==> config.mk <==
export PLATFORM = ihp-sg13g2
export DESIGN_NAME = pc_seq_ctrl
export DESIGN_NICKNAME = d
export VERILOG_FILES = /design/src/rtl/pc_seq_ctrl.sv
export SDC_FILE = /design/constraint.sdc
export NUM_CORES = 1
export LEC_CHECK = 0
export BUFFER_PORTS_ARGS = -buffer_cell sg13g2_buf_2
export CAP_MARGIN = 0
export CORE_MARGIN = 18
export CORE_UTILIZATION = 45
export DETAILED_ROUTE_END_ITERATION = 16
export GPL_TIMING_DRIVEN = 1
export PLACE_DENSITY = 0.68
export REMOVE_ABC_BUFFERS = 1
export SYNTH_ARGS = -nofsm -noshare
export SYNTH_HDL_FRONTEND = slang
export SYNTH_SLANG_ARGS = --single-unit
export TNS_END_PERCENT = 30
==> constraint.sdc <==
create_clock -name clk -period 3 [get_ports clk]
set_clock_uncertainty 0.1 [all_clocks]
set_input_delay 0.3 -clock clk [delete_from_list [all_inputs] [get_ports clk]]
set_output_delay 0.3 -clock clk [all_outputs]
set_load 0.05 [all_outputs]
==> src/rtl/pc_seq_ctrl.sv <==
// pc_seq_ctrl: program-counter sequencer and fetch controller.
// Owns the PC, fetches from a combinational instruction memory, and hands the
// latched instruction to the executor over a valid/ready handshake.
// Optional feature macro: PC_WRAP_TRAP_EN (trap to HALT with err on PC wrap).
//
// Handshake: ir_valid stays high with ir stable from the cycle after FETCH
// until a rising edge where ir_valid & ir_ready; that edge retires ir and
// applies hlt / br_taken / br_target. Those inputs are ignored at other edges.
module pc_seq_ctrl #(
  parameter int AW = 8,
  parameter int IW = 8,
  parameter int CW = 16
) (
  input  logic          clk,
  input  logic          rst,
  input  logic          start,
  input  logic [AW-1:0] start_pc,
  output logic [AW-1:0] pc,
  input  logic [IW-1:0] instr,
  output logic [IW-1:0] ir,
  output logic          ir_valid,
  input  logic          ir_ready,
  input  logic          hlt,
  input  logic          br_taken,
  input  logic [AW-1:0] br_target,
  output logic          busy,
  output logic          halted,
  output logic [CW-1:0] retired,
  output logic          err
);

  typedef enum logic [1:0] {
    S_IDLE  = 2'd0,
    S_FETCH = 2'd1,
    S_ISSUE = 2'd2,
    S_HALT  = 2'd3
  } state_t;

  localparam logic [AW-1:0] PC_MAX  = '1;
  localparam logic [CW-1:0] RET_MAX = '1;

  state_t        state_q, state_d;
  logic [AW-1:0] pc_q, pc_d;
  logic [IW-1:0] ir_q, ir_d;
  logic          ir_valid_q, ir_valid_d;
  logic [CW-1:0] retired_q, retired_d;
  logic          err_q, err_d;
  logic          handshake;

  assign handshake = ir_valid_q & ir_ready;

  // State and datapath registers with synchronous reset overriding everything.
  always_ff @(posedge clk) begin
    if (rst) begin
      state_q    <= S_IDLE;
      pc_q       <= '0;
      ir_q       <= '0;
      ir_valid_q <= 1'b0;
      retired_q  <= '0;
      err_q      <= 1'b0;
    end else begin
      state_q    <= state_d;
      pc_q       <= pc_d;
      ir_q       <= ir_d;
      ir_valid_q <= ir_valid_d;
      retired_q  <= retired_d;
      err_q      <= err_d;
    end
  end

  // Next-state and next-datapath logic for the fetch/issue loop.
  always_comb begin
    state_d    = state_q;
    pc_d       = pc_q;
    ir_d       = ir_q;
    ir_valid_d = ir_valid_q;
    retired_d  = retired_q;
    err_d      = err_q;
    unique case (state_q)
      S_IDLE, S_HALT: begin
        if (start) begin
          state_d   = S_FETCH;
          pc_d      = start_pc;
          retired_d = '0;
          err_d     = 1'b0;
        end
      end
      S_FETCH: begin
        ir_d       = instr;
        ir_valid_d = 1'b1;
        state_d    = S_ISSUE;
      end
      S_ISSUE: begin
        if (handshake) begin
          ir_valid_d = 1'b0;
          if (retired_q != RET_MAX) retired_d = retired_q + 1'b1;
          if (hlt) begin
            state_d = S_HALT;
          end else if (br_taken) begin
            pc_d    = br_target;
            state_d = S_FETCH;
          end else begin
`ifdef PC_WRAP_TRAP_EN
            if (pc_q == PC_MAX) begin
              // Sequential run off the top of memory: freeze and flag.
              state_d = S_HALT;
              err_d   = 1'b1;
            end else begin
              pc_d    = pc_q + 1'b1;
              state_d = S_FETCH;
            end
`else
            pc_d    = pc_q + 1'b1;
            state_d = S_FETCH;
`endif
          end
        end
      end
      default: state_d = S_IDLE;
    endcase
`ifndef PC_WRAP_TRAP_EN
    err_d = 1'b0;
`endif
  end

  // Status outputs decoded directly from the state register.
  always_comb begin
    busy   = (state_q == S_FETCH) || (state_q == S_ISSUE);
    halted = (state_q == S_HALT);
  end

  assign pc       = pc_q;
  assign ir       = ir_q;
  assign ir_valid = ir_valid_q;
  assign retired  = retired_q;
  assign err      = err_q;

endmodule

# [Word level (Yosys, flattened, before mapping)]
# Index checks and enable logic that the tools add are counted.
# W data, S select, Z words.
[totals] register_bits=35 in_bits=30 out_inout_bits=36 elab_cells=40
[classes] addsub=2 n_eq_ne=8 n_mux=15 bitwise=1 n_reduce_logical=9
[op_table] cell="$mux W16" count=3
[op_table] cell="$mux W8" count=4
[op_table] cell="$pmux W16 S2" count=1
[op_table] cell="$add A16 B1 Y16 const B" count=1
[op_table] cell="$ne A16 B16 Y1 const B" count=1
[op_table] cell="$pmux W8 S2" count=1
[op_table] cell="$add A8 B1 Y8 const B" count=1
[op_table] cell="$ne A2 B2 Y1 const B" count=4
[op_table] cell="$reduce_and A4 Y1" count=2
[op_table] cell="$mux W2" count=3
[op_table] cell="$pmux W2 S3" count=1
[op_table] cell="$eq A2 B2 Y1 const B" count=2
[op_table] cell="$reduce_and A2 Y1" count=2
[op_table] cell="$reduce_bool A2 Y1" count=2
[op_table] cell="$eq A2 B1 Y1 const B" count=1
[op_table] cell="$logic_not A2 Y1" count=1
[op_table] cell="$pmux W1 S2" count=1
[op_table] cell="$reduce_or A2 Y1" count=1
[op_table] cell="$and A1 B1 Y1" count=1
[op_table] cell="$logic_or A1 B1 Y1" count=1
[op_table] cell="$mux W1" count=1

# [Logic depth before layout (Yosys ltp)]
# Gate-level depths: netlist (run 1).
[logic_depth] depth_word=5 mapped_depth=8 mapped_depth_nobuf=5

# [Worst setup path after synthesis (run 1)]
# OpenSTA, ideal clock, no wires.
[synth_timing] path_kind="register to register" startpoint="reg retired_q[0] (netlist: retired[0])" endpoint="reg retired_q[1] (netlist: retired[1])" setup_time_ns=0.126 arrival_time_ns=1.211 required_time_ns=2.774 path_slack_ns=1.563 stages_incl_launch_ff=9 path_buffers=3 cell_sequence="dfrbpq_1 -> and4_1 -> buf_8 -> and4_1 -> buf_8 -> a21o_2 -> buf_8 -> o21ai_1 -> a21oi_1"
[synth_via] elab_chain_len=4 elab_cells_between_ends=7 cone_classes="add/sub: 1; eq/ne: 2; mux: 3; reduce/logical: 1"
[synth_rtl] item="start: declaration" line_no="46" rtl="logic [CW-1:0] retired_q, retired_d;"
[synth_rtl] item="start signal: assignment" line_no="66" rtl="retired_q <= retired_d;"
[synth_rtl] item="$add A16 B1 Y16" line_no="96" rtl="if (retired_q != RET_MAX) retired_d = retired_q + 1'b1;"
[synth_rtl] item="$mux W16" line_no="96"
[synth_rtl] item="$mux W16" line_no="94" rtl="if (handshake) begin"
[synth_rtl] item="$pmux W16 S2" line_no="79" rtl="unique case (state_q)"
# Parallel ways exist; a longest one is shown, timed or not. The select of a mux whose other input is x is not followed.
# A chain may end at the register's enable or synchronous reset.

# [Worst setup path after layout (run 1)]
[layout_timing] startpoint="reg state_q[1]" endpoint="reg retired_q[12] (netlist: retired[12])"
[layout_via] elab_chain_len=4 elab_cells_between_ends=10 cone_classes="eq/ne: 5; mux: 1; reduce/logical: 4"
[layout_rtl] item="start: declaration" line_no="42" rtl="state_t state_q, state_d;"
[layout_rtl] item="start signal: assignment" line_no="62" rtl="state_q <= state_d;"
[layout_rtl] item="$eq A2 B2 Y1 / $logic_not A2 Y1 (equally long branches)" line_no="79"
[layout_rtl] item="$reduce_or A2 Y1" line_no="79"
[layout_rtl] item="$ne A2 B2 Y1 (no line) / $reduce_bool A2 Y1 (equally long branches)"
[layout_rtl] item="$reduce_and A4 Y1 (no line)"
# Parallel ways exist; a longest one is shown, timed or not.

==> results of run 1 <==
cells by family (layout without fill, tap and decap cells):
group / after synthesis / after routing / synth area share, %
DFF: 35 / 35 / 44.3
AOI/OAI and AO/OA: 72 / 72 / 19.5
and+or+nand+nor: 111 / 111 / 25.6
xor gates and xnor gates: 6 / 6 / 2.25
buffers and inverters: 33 / 104 / 7.93
other: 2 / 36 / 0.375
power groups by stage:
stage | clock (mW) | combinational (mW) | sequential (mW)
final | 0.230 | 0.152 | 0.671
after global routing | 0.258 | 0.167 | 0.673
after global placement | 0 | 0.151 | 0.678
after CTS | 0.238 | 0.152 | 0.671
after floorplan | 0 | 0.0668 | 0.705
after detailed placement | 0 | 0.152 | 0.679
cells in the final DEF (no fill, tap or decap):
master / instances
sg13g2_a21o_2: 1
sg13g2_a21oi_1: 34
sg13g2_a21oi_2: 2
sg13g2_a221oi_1: 15
sg13g2_a22oi_1: 2
sg13g2_and2_1: 8
sg13g2_and3_1: 3
sg13g2_and4_1: 3
sg13g2_buf_1: 11
sg13g2_buf_2: 64
sg13g2_buf_4: 9
sg13g2_dfrbpq_1: 35
sg13g2_inv_1: 20
sg13g2_nand2_1: 41
sg13g2_nand2_2: 1
sg13g2_nand2b_1: 7
sg13g2_nand3_1: 6
sg13g2_nand3b_1: 4
sg13g2_nand4_1: 4
sg13g2_nor2_1: 13
sg13g2_nor2_2: 1
sg13g2_nor2b_1: 2
sg13g2_nor2b_2: 1
sg13g2_nor3_1: 8
sg13g2_nor3_2: 2
sg13g2_nor4_1: 2
sg13g2_o21ai_1: 18
sg13g2_or2_1: 4
sg13g2_or4_1: 1
sg13g2_tiehi: 35
sg13g2_tielo: 1
sg13g2_xnor2_1: 6
area by class of cell:
class | count | share of cell area [%]
clock inverter | 5 | 0.578
sequential | 35 | 36.4
inverter | 15 | 1.73
tie | 36 | 5.55
multi-input combinational | 189 | 38.9
timing repair buffer | 75 | 14.0
clock buffer | 9 | 2.78
metal layers:
| metal | GRT usage (%) | vias up | part of all wire [%] |
|---|---|---|---|
| Metal1 | - | 1102 | - |
| Metal5 | 0 | - | 0.58 |
| Metal2 | 18.3 | 881 | 53 |
| Metal4 | 0 | 2 | 2.7 |
| Metal3 | 10.8 | 47 | 44 |
flip-flops by register name (all words and copies together), names as in the netlist:
register,flops
retired,16
pc,8
state_q,2
ir_valid,1
ir,8
stage by stage:
| step | worst slack (ps) | instances | hold slack [ps] | area, µm² | total power, mW |
|---|---|---|---|---|---|
| 2_1_floorplan | 1600 | 275 | 249 | 3890 | 0.772 |
| 3_3_place_gp | 1580 | 350 | 187 | 4550 | 0.829 |
| 3_5_place_dp | 1530 | 350 | 193 | 4550 | 0.831 |
| 4_1_cts | 1520 | 364 | 132 | 4710 | 1.06 |
| 5_1_grt | 1370 | 364 | 118 | 4710 | 1.10 |
| 6_report | 1500 | 364 | 145 | 4710 | 1.05 |
Yosys cell counts (all sizes together):
cell type,n
nand2,42
a21oi,36
dfrbpq,35
buf,18
o21ai,18
a221oi,15
inv,15
nor2,14
nor3,10
and2,8
nand2b,7
nand3,6
xnor2,6
nand3b,4
nand4,4
or2,4
and3,3
and4,3
nor2b,3
a22oi,2
nor4,2
a21o,1
or4,1
tiehi,1
tielo,1
worst paths after layout:
check | from | to | cells after the start | slack (ps)
hold reg to reg | ir[3] | ir[3] | 2 | 200
setup reg to reg | state_q[1] | retired[12] | 5 | 1500
setup / recovery | state_q[1] | retired[12] | 5 | 1500
hold / removal | ir_ready | ir_valid | 2 | 140
==> metrics list, run 1 <==
- Flip-flop and latch count after synthesis: 35
- Peak Freq: 0.664 GHz
* Post-synthesis cell type with the largest combined area: sg13g2_dfrbpq_1
* Post-Route Utilization: between 50% and 60%
- Type of the worst min-delay path: primary input to register
- In this run the horizontal extent of the chip is 129 µm.
- Fraction of final layout cells with drive strength greater than 1: 22.3%
- Metal2 wire length: roughly 4300 µm
* Biggest area contributors in the synthesized netlist: sg13g2_dfrbpq_1, sg13g2_a21oi_1, sg13g2_nand2_1, sg13g2_a221oi_1, sg13g2_o21ai_1
* Clock latency reported for the late side of the worst-skew pair: about 220 ps
* Amount of wire on Metal3 after detailed routing: about 3600 µm
* Sequential standard cell area: around 0.0017 mm²
- Net Switching: 231 µW
- Number of optimization iterations in the first detailed-route pass: 4
- Power share of the sequential group: a little under two thirds
- Dividing the final minimum period by the clock period gives between 50% and 60%.
- Counting every sink on the clock net gives 35.
- The cell count after synthesis came out at 259.
- From synthesis to final layout, the design area changed by 21.7%.
- Post-CTS repair changed the size of 0 cells.
- Combinational share of power: around 14%
- Leakage power: between 200 and 250 nW
* TritonCTS clock tree: done
* Count of final max-slew check failures: 0
* Arrival time of data at the critical path endpoint: 1510 ps
- DRC Markers: 0
- Initial antenna violation count: 0
- Global placer's final weighted congestion: ~0.53
- The number of max-fanout violations in the final report is 0.
- In this design, the stage delay of the slowest critical-path cell is 300 ps.
- H-tree depth: 3
- Once detail routing completed, the nets flagged for antenna violations numbered 0.
* Critical Path End Type: register
- Final total negative setup slack: 0 ps
- Together, buffers and inverters on the worst path number 0.
- Entering global routing, the biggest net connects 9 pins.
* Post-CTS setup repair buffer count: 0
* Multi-input combinational cell area: between 0.0015 and 0.002 mm²
- Normalized max-slew margin: 83.9%
- After the first detailed-routing iteration, the DRC count stood at 110.
- Final-report setup violation count: 0
* Clk Tree Root Cell: sg13g2_buf_4
* Via count of the first global-routing pass: 2037
- Category of the critical setup timing path: register to register
* Vertical extent of the die: approximately 130 µm
* Placeable Area: between 0.008 and 0.009 mm²
- 0 antenna diodes ended up in the layout.
* Post-layout minimum cycle time: 1500 ps
* Clock power frac: between 20% and 30%
- Summed over all layers, the global routing overflow is 0.
- Detailed-route wire length per cell: 22.3 µm
- A synthesized cell averages 14.9 µm².
- For the pin with the worst max-slew slack, the measured transition is just over 400 ps.
- At the end of the flow, the number of nets in the layout was about 400.
* WL final: just over 8000 µm
- Share of Yosys cell area claimed by the top area cell type: between 40 and 50%
- Summed instance area of the synthesized netlist: 0.00387 mm²
- The final route contains around 2000 vias.
- Proportion of synthesized chip area in sequential cells: 44.3%
- In this run the worst path has a maximum fanout of 8.
* Tot GR Track Use: 7.05%
* Detailed-route vias per instance: about 5.6
- The die covers 0.0166 mm².
- For this configuration, the core starts out at a cell density of between 40% and 50%.
* Data required time of the worst path: 3010 ps
* FP Rows: 24
- Yosys warnings: 1
- Result of the run: finished clean
* Setup repair after global routing missed its margin: no
- No sink is reached through more buffers than the 2 on the longest clock path.
* Count of filler cells inserted in the layout: approximately 510
- Max-cap violations in this run came to 0.
- Slowest CP cell: sg13g2_a22oi_1
* Cell internal pwr: a little over 800 µW
- Grouping stages by cell kind, the critical path spends the most delay in compound AO/OA/AOI/OAI gates.
- First-pass GRT wire length: 12700 µm
- Summed over all nets, the half-perimeter wirelength after detailed placement is around 6400 µm.
- Power density over the cells: around 220 mW/mm²
- Counting distinct cell types in the post-synthesis netlist gives 33.
* Net switching fraction of the power: about 22%
- Clock-pin slew of the registers on the worst-case setup and hold paths: roughly 40 ps
* Hold-fix buffers, CTS: 0
* Ordered cell list for the critical path: nor2b_2, a22oi_1, a21o_2, a221oi_1, nor2_1
- For this floorplan the total number of well-tap instances is 0.
* Worst Setup Start Kind: register
- Metal4 Wirelength: between 200 and 250 µm
* I/O pin cnt: 66
- IR analysis of the VDD net gives a maximum drop of 2.23 mV.
- TritonCTS buffer count: 9
- The hold violation total from the final report was 0.
* IO buf count: 64
Note: power is estimated with default switching activity, not from simulation.
==> run 2: changes to the inputs <==
--- a/config.mk
+++ b/config.mk
@@ -11,7 +11,7 @@
 export CORE_UTILIZATION = 45
 export DETAILED_ROUTE_END_ITERATION = 16
 export GPL_TIMING_DRIVEN = 1
-export PLACE_DENSITY = 0.68
+export PLACE_DENSITY = 0.71
 export REMOVE_ABC_BUFFERS = 1
 export SYNTH_ARGS = -nofsm -noshare
 export SYNTH_HDL_FRONTEND = slang
==> constraint.sdc (replaced) <==
create_clock -name clk -period 1.3 [get_ports clk]
set_clock_uncertainty 0.1 [all_clocks]
set_input_delay 0.13 -clock clk [delete_from_list [all_inputs] [get_ports clk]]
set_output_delay 0.13 -clock clk [all_outputs]
set_load 0.05 [all_outputs]
==> run 2 against run 1 <==
- sequential power increased by 130%
- clock-buffer cell count unchanged
- die area stayed put
- worst setup slack worse by 1400 ps
- final cell count increased by 12%
- total power increased by 130%
- critical endpoint is now retired[13]
- sequential share of layout area is 3.0 points lower
- largest power group unchanged
==> metrics list, run 2 (synthesis results as in run 1) <==
- Leakage power: 223 nW (was 241 nW)
- Count of filler cells inserted in the layout: 477 (was 506)
- Setup repair after global routing missed its margin: no (unchanged).
- The final setup violation count is 0 (unchanged).
- The wire length on Metal3 was 3540 µm (was 3560 µm).
- Post-layout minimum cycle time: ~1200 ps
- Non-Filler Cell Area, Final: 0.00513 mm² (was 0.00471 mm²)
* Dpl cell area: 0.00477 mm² (was 0.00455 mm²)
- The number of I/O pins was 66 (unchanged).
- The total inserted antenna cells was 0 (unchanged).
- The worst hold margin came to 30.6 ps (was 145 ps).
- The wire length of the first global-routing pass was 13400 µm (was 12700 µm).
* Most common cell after layout, fill and taps aside: sg13g2_buf_2 (unchanged)
- Leading cell types in the layout, fill and taps excluded: sg13g2_buf_2, sg13g2_nand2_1, sg13g2_buf_1, sg13g2_dfrbpq_1, sg13g2_tiehi (was sg13g2_buf_2, sg13g2_nand2_1, sg13g2_dfrbpq_1, sg13g2_tiehi, sg13g2_a21oi_1).
- Worst hold path cell count: 3 (was 2)
- DR iter-0 viols: 159 (was 110)
- The number of detailed-route iterations in the first pass came to 4 (unchanged).
* DRC Markers: 0 (unchanged)
- The sink count of the clock tree is 35 (unchanged).
* Metal4 Wirelength: 239 µm (was 217 µm)
- The final net count came to 433 (was 391).
- The insertion delay to the later sink of the worst-skew pair is 220 ps (about the same).
- Max-fanout violation count: 0 (unchanged)
- The placed instance count came to 379 (was 350).
- Static timing analysis puts the maximum clock frequency at between 0.8 and 0.9 GHz.
- The remaining global-route overflow came to 0 (unchanged).
* Die X: 129 µm (unchanged)
* Detailed-route vias per instance: 5.38 (was 5.58)
- Detailed-route wire length per cell: 21.0 µm (was 22.3 µm)
* Metal2 wire length: 4730 µm (was 4280 µm)
- Result of the run: finished clean (unchanged).
* Crit share post-route: between 90% and 100%
* TritonCTS buffer count: 9 (unchanged)
* Starting utilization of the core area: 46.2% (unchanged)
- Half-perimeter wire length after placement: 6540 µm (was 6360 µm)
- FP Rows: 24 (unchanged)
* Arrival time of data at the critical path endpoint: 1220 ps (was 1510 ps)
* Fraction of final layout cells with drive strength greater than 1: 21.9% (was 22.3%)
* Total via count in the routed design: 2183 (was 2032)
- Clk Tree Root Cell: sg13g2_buf_4 (unchanged)
- The die area was 0.0166 mm² (unchanged).
* Total power draw: 2.47 mW (was 1.05 mW)
* IO buf count: 64 (unchanged)
* Max rail drop VDD: 5.15 mV (was 2.23 mV)
- The maximum count of clock buffers along a single path came to 2 (unchanged).
- The hold violation total from the final report is 0 (unchanged).
- Cells on worst reg2reg path: 6 (was 5)
* Power density over the cells: 482 mW/mm² (was 224 mW/mm²)
- Pin count of the biggest net entering global routing: 9 (unchanged)
- Antenna violation net count after detailed routing: 0 (unchanged)
* TritonCTS clock tree: done (unchanged)
- The global placement routability congestion came to 0.554 (was 0.532).
- The post-CTS clock slew at the launch and capture registers of the worst setup and hold paths came to 40 ps (about the same).
* Count of placed standard cells in the final layout, fillers left out: 406 (was 364)
- The actual slew at the worst max-slew pin is 215 ps (was 404 ps).
- The tapcell count came to 0 (unchanged).
* Category of the critical setup timing path: primary input to register (was register to register)
- Critical Path End Type: register (unchanged)
* Worst Setup Start Kind: primary input (was register)
- Via count of the first global-routing pass: 2231 (was 2037)
- The overall die height came to 129 µm (unchanged).
- Tot GR Track Use: 7.38% (was 7.05%)
- Initial antenna violation count: 0 (unchanged)
- Final total negative setup slack: 0 ps (unchanged)
- Relative area change from synthesis to final layout: 32.6% (was 21.7%)
- The required arrival time at the worst endpoint was 1290 ps (was 3010 ps).
- WL final: 8510 µm (was 8110 µm)
* Normalized max-slew margin: 91.4% (was 83.9%)
- Worst setup slack after layout: 72.1 ps (was 1500 ps)
- The count of max-cap constraint violations came to 0 (unchanged).
* Maximum fanout count along the critical path: 7 (was 8)
- Type of the worst min-delay path: primary input to register (unchanged)
* H-tree depth: 3 (unchanged)
- The pre-CTS setup slack is 66.8 ps (was 1530 ps).
- Placeable Area: 0.00836 mm² (unchanged)
- Count of final max-slew check failures: 0 (unchanged)
- Number of flip-flops under the largest register name: 16 (unchanged)
- The utilization after layout is 61.3% (was 56.3%).
## run 2: cell types whose count changed in the layout (fill, tap and decap cells not counted), sizes merged
cell,previous run,this run
buf,84,116
dlygate4sd3,0,10
## run 2: repair_timing
| item | CTS | global route |
|---|---|---|
| endpoints found under the hold margin | 10 | 0 |
| setup buffers | 0 | 3 |
| hold buffers | 10 | 0 |
| resized for setup | 0 | 5 |
| endpoints found under the setup margin | 0 | 7 |
## run 2: critical path, stage by stage
cell and delay (ps):
sg13g2_dlygate4sd3_1 360, sg13g2_buf_2 90, sg13g2_and2_1 90, sg13g2_a22oi_1 110
sg13g2_buf_2 170, sg13g2_nand3b_1 110, sg13g2_nand3_1 110, sg13g2_o21ai_1 60
## run 2: power by group
| part | internal [mW] | switching [mW] | total, mW |
|---|---|---|---|
| combinational | 0.150 | 0.258 | 0.408 |
| clock | 0.265 | 0.258 | 0.522 |
| sequential | 1.52 | 0.0226 | 1.54 |
## run 2: layer usage
metal	global-route usage, %	part of all wire [%]
Metal5	0	0
Metal4	0	2.8
Metal3	10.7	42
Metal2	20.0	56
## run 2: path summary, 6_finish.rpt
check	startpoint	slack, ps	end
setup / recovery	ir_ready	70	retired[13]
hold / removal	start_pc[1]	30	pc[1]
setup reg to reg	retired[2]	90	retired[9]
hold reg to reg	ir[0]	200	ir[0]
## run 2: cell type report
class,count,area [µm²],share of cell area (%)
repair buffers,117,1070,20.9
inverters,15,81.6,1.59
clock inverters,5,27.2,0.531
flip-flops and latches,35,1710,33.4
multi-input cells,189,1840,35.9
clock buffers,9,131,2.55
tie cells,36,261,5.10
==> run 3: changes to the inputs <==
--- a/config.mk
+++ b/config.mk
@@ -8,10 +8,10 @@
 export BUFFER_PORTS_ARGS = -buffer_cell sg13g2_buf_2
 export CAP_MARGIN = 0
 export CORE_MARGIN = 18
-export CORE_UTILIZATION = 45
+export CORE_UTILIZATION = 30
 export DETAILED_ROUTE_END_ITERATION = 16
 export GPL_TIMING_DRIVEN = 1
-export PLACE_DENSITY = 0.71
+export PLACE_DENSITY = 0.5
 export REMOVE_ABC_BUFFERS = 1
 export SYNTH_ARGS = -nofsm -noshare
 export SYNTH_HDL_FRONTEND = slang
==> run 3 against run 2 <==
- die area up 35%
- core utilization down 20 points
- sequential share of layout area down 0.094 points
- first-iteration DRC count down 30%
- total power up 0.37%
- hold slack worse by 6.3 ps
- final cell count unchanged
- via count down 2.4%
- combinational power down 1%
- wire length up 4.7%
- critical endpoint is now retired[11]
==> metrics list, run 3 (synthesis results as in run 1) <==
- The worst hold margin came to 24.2 ps (was 30.6 ps).
- Max rail drop VDD: 6.82 mV (was 5.15 mV)
* Count of final max-slew check failures: 0 (unchanged)
- Detailed-route wire length per cell: 22.0 µm (was 21.0 µm)
* Sequential standard cell area: 0.00171 mm² (unchanged)
- Worst Setup Start Kind: primary input (unchanged)
- The pin count of the biggest net entering global routing is 9 (unchanged).
* Critical Path End Type: register (unchanged)
* WL final: 8910 µm (was 8510 µm)
- The hold violation total from the final report came to 0 (unchanged).
- The sum of buffers and inverters on the critical path came to 3 (unchanged).
- Ordered cell list for the critical path: dlygate4sd3_1, buf_2, and2_1, a22oi_1, buf_4, a21oi_2, and3_1, nor3_1 (was dlygate4sd3_1, buf_2, and2_1, a22oi_1, buf_2, nand3b_1, nand3_1, o21ai_1).
- Placeable Area: 0.0124 mm² (was 0.00836 mm²)
- Peak Freq: 0.820 GHz (was 0.814 GHz)
- The remaining global-route overflow was 0 (unchanged).
* Combinational share of power: 16.3% (was 16.5%)
- The power density over cell area was 482 mW/mm² (about the same).
- The number of DRC markers after the initial detailed-route iteration came to 111 (was 159).
- Normalized max-slew margin: 86.4% (was 91.4%)
* Initial antenna violation count: 0 (unchanged)
* Category of the critical setup timing path: primary input to register (unchanged)
* Cell internal pwr: 1.93 mW (about the same)
- The H-tree depth reported by CTS is 3 (unchanged).
* Placement-stage worst setup slack: 26.1 ps (was 66.8 ps)
- Leading cell types in the layout, fill and taps excluded: sg13g2_buf_2, sg13g2_nand2_1, sg13g2_buf_1, sg13g2_dfrbpq_1, sg13g2_tiehi (unchanged)
- Result of the run: finished clean (unchanged).
- Relative area change from synthesis to final layout: 33.0% (was 32.6%)
- The net switching power figure came to 548 µW (was 538 µW).
- The overall via count from detail_route came to 2130 (was 2183).
- Worst setup slack after layout: 81.1 ps (was 72.1 ps)
- The count of max-cap constraint violations is 0 (unchanged).
* Antenna violation net count after detailed routing: 0 (unchanged)
- The root cell of the clock tree is sg13g2_buf_4 (unchanged).
* Total power draw: 2.48 mW (was 2.47 mW)
* Clock latency reported for the late side of the worst-skew pair: 230 ps (was 220 ps)
* Maximum fanout count along the critical path: 7 (unchanged)
* DRC Markers: 0 (unchanged)
- Most common cell after layout, fill and taps aside: sg13g2_buf_2 (unchanged)
- Post-layout minimum cycle time: 1220 ps (was 1230 ps)
- Die X: 150 µm (was 129 µm)
- TritonCTS clock tree: done (unchanged)
- The accumulated negative setup slack was 0 ps (unchanged).
- Via count of the first global-routing pass: 2167 (was 2231)
- The count of standard-cell rows was 29 (was 24).
* Starting utilization of the core area: 31.1% (was 46.2%)
- Worst stage delay on the critical path: 370 ps (was 360 ps)
- Vertical extent of the die: 150 µm (was 129 µm)
- Net switching fraction of the power: 22.1% (was 21.8%)
* Num Clock Sinks: 35 (unchanged)
- Metal2 wire length: 4910 µm (was 4730 µm)
- IO buf count: 64 (unchanged)
- The final net count is 433 (unchanged).
- Arrival time of data at the critical path endpoint: 1220 ps (about the same)
* Tap cell instance count: 0 (unchanged)
- Max-fanout violation count: 0 (unchanged)
- The actual slew at the worst max-slew pin came to 341 ps (was 215 ps).
* Final-report setup violation count: 0 (unchanged)
- I/O pin cnt: 66 (unchanged)
- The final cycle utilization of the critical path was 93.8% (was 94.5%).
* Amount of wire on Metal3 after detailed routing: 3900 µm (was 3540 µm)
- Antenna diodes: 0 (unchanged)
- Count of filler cells inserted in the layout: 831 (was 477)
- First-pass GRT wire length: 13700 µm (was 13400 µm)
* Post-CTS setup repair buffer count: 0 (unchanged)
- Type of the worst min-delay path: primary input to register (unchanged)
- Global placer's final weighted congestion: 0.495 (was 0.554)
- Metal4 Wirelength: 100 µm (was 239 µm)
* Multi-input combinational cell area: 0.00186 mm² (was 0.00184 mm²)
* Data required time of the worst path: 1300 ps (was 1290 ps)
* Power share of the sequential group: 62.1% (was 62.3%)
- Number of flip-flops under the largest register name: 16 (unchanged)
* Tot GR Track Use: 5.52% (was 7.38%)
* TritonCTS buffer count: 9 (unchanged)
- The via density per instance came to 5.25 (was 5.38).
* Cell count after placement: 382 (was 379)
- The filler-free cell count of the finished design is 406 (unchanged).
- Clock power frac: 21.6% (was 21.2%)
- The half-perimeter wire length of the detailed placement result came to 7080 µm (was 6540 µm).
* Die Outline Area: 0.0224 mm² (was 0.0166 mm²)
- Fraction of final layout cells with drive strength greater than 1: 22.2% (was 21.9%)
- The gate family responsible for the most delay along the worst path was buffers and inverters (unchanged).
- Leakage power: 466 nW (was 223 nW)
- Clock-pin slew of the registers on the worst-case setup and hold paths: 50 ps (was 40 ps)
- Clock Path Buffers: 2 (unchanged)
- The number of detailed-route iterations in the first pass was 7 (was 4).
- Slowest CP cell: sg13g2_dlygate4sd3_1 (unchanged)
- Setup repair after global routing missed its margin: no (unchanged)
==> run 3: area by class of cell <==
class	instances	area share [%]
flip-flops and latches	35	33.3
clock inverters	5	0.529
inverters	15	1.59
multi-input cells	189	36.1
clock buffers	9	2.54
tie cells	36	5.08
repair buffers	117	20.8
==> run 3: worst paths after layout <==
check | start | endpoint | slack (ps) | depth (start not counted)
max | ir_ready | retired[11] | 80 | 8
min | start_pc[2] | pc[2] | 20 | 3
max reg2reg | retired[2] | retired[14] | 90 | 5
min reg2reg | ir[6] | ir[6] | 200 | 2
==> run 3: through the flow <==
step                      utilization, %  cell area (µm²)
after floorplan                        -             3890
after global placement              38.5             4790
after detailed placement            38.5             4790
after CTS                           41.1             5110
after global routing                41.4             5140
final                               41.4             5140
==> run 3: what timing repair did <==
item / 4_1_cts / 5_1_grt
resized for setup: 0 / 7
hold buffers: 10 / 0
setup endpoints to repair: 0 / 11
hold endpoints to repair: 10 / 0
==> run 3: per-layer routing <==
metal | vias to the layer above | GRT usage [%] | part of all wire (%)
Metal5 | - | 0 | 0
Metal4 | 0 | 0 | 1.1
Metal3 | 21 | 8.58 | 44
Metal1 | 1187 | - | -
Metal2 | 922 | 14.1 | 55
==> run 3: tightest hold or removal path: stages <==
cell,delay (ps)
sg13g2_buf_2,60
sg13g2_a21oi_1,60
sg13g2_a221oi_1,60
==> run 3: power groups by stage <==
stage | combinational [mW] | sequential, mW | clock [mW]
floorplan | 0.154 | 1.63 | 0
global placement | 0.382 | 1.56 | 0
detailed placement | 0.382 | 1.56 | 0
CTS | 0.402 | 1.54 | 0.563
global route | 0.442 | 1.54 | 0.617
finish | 0.403 | 1.54 | 0.536
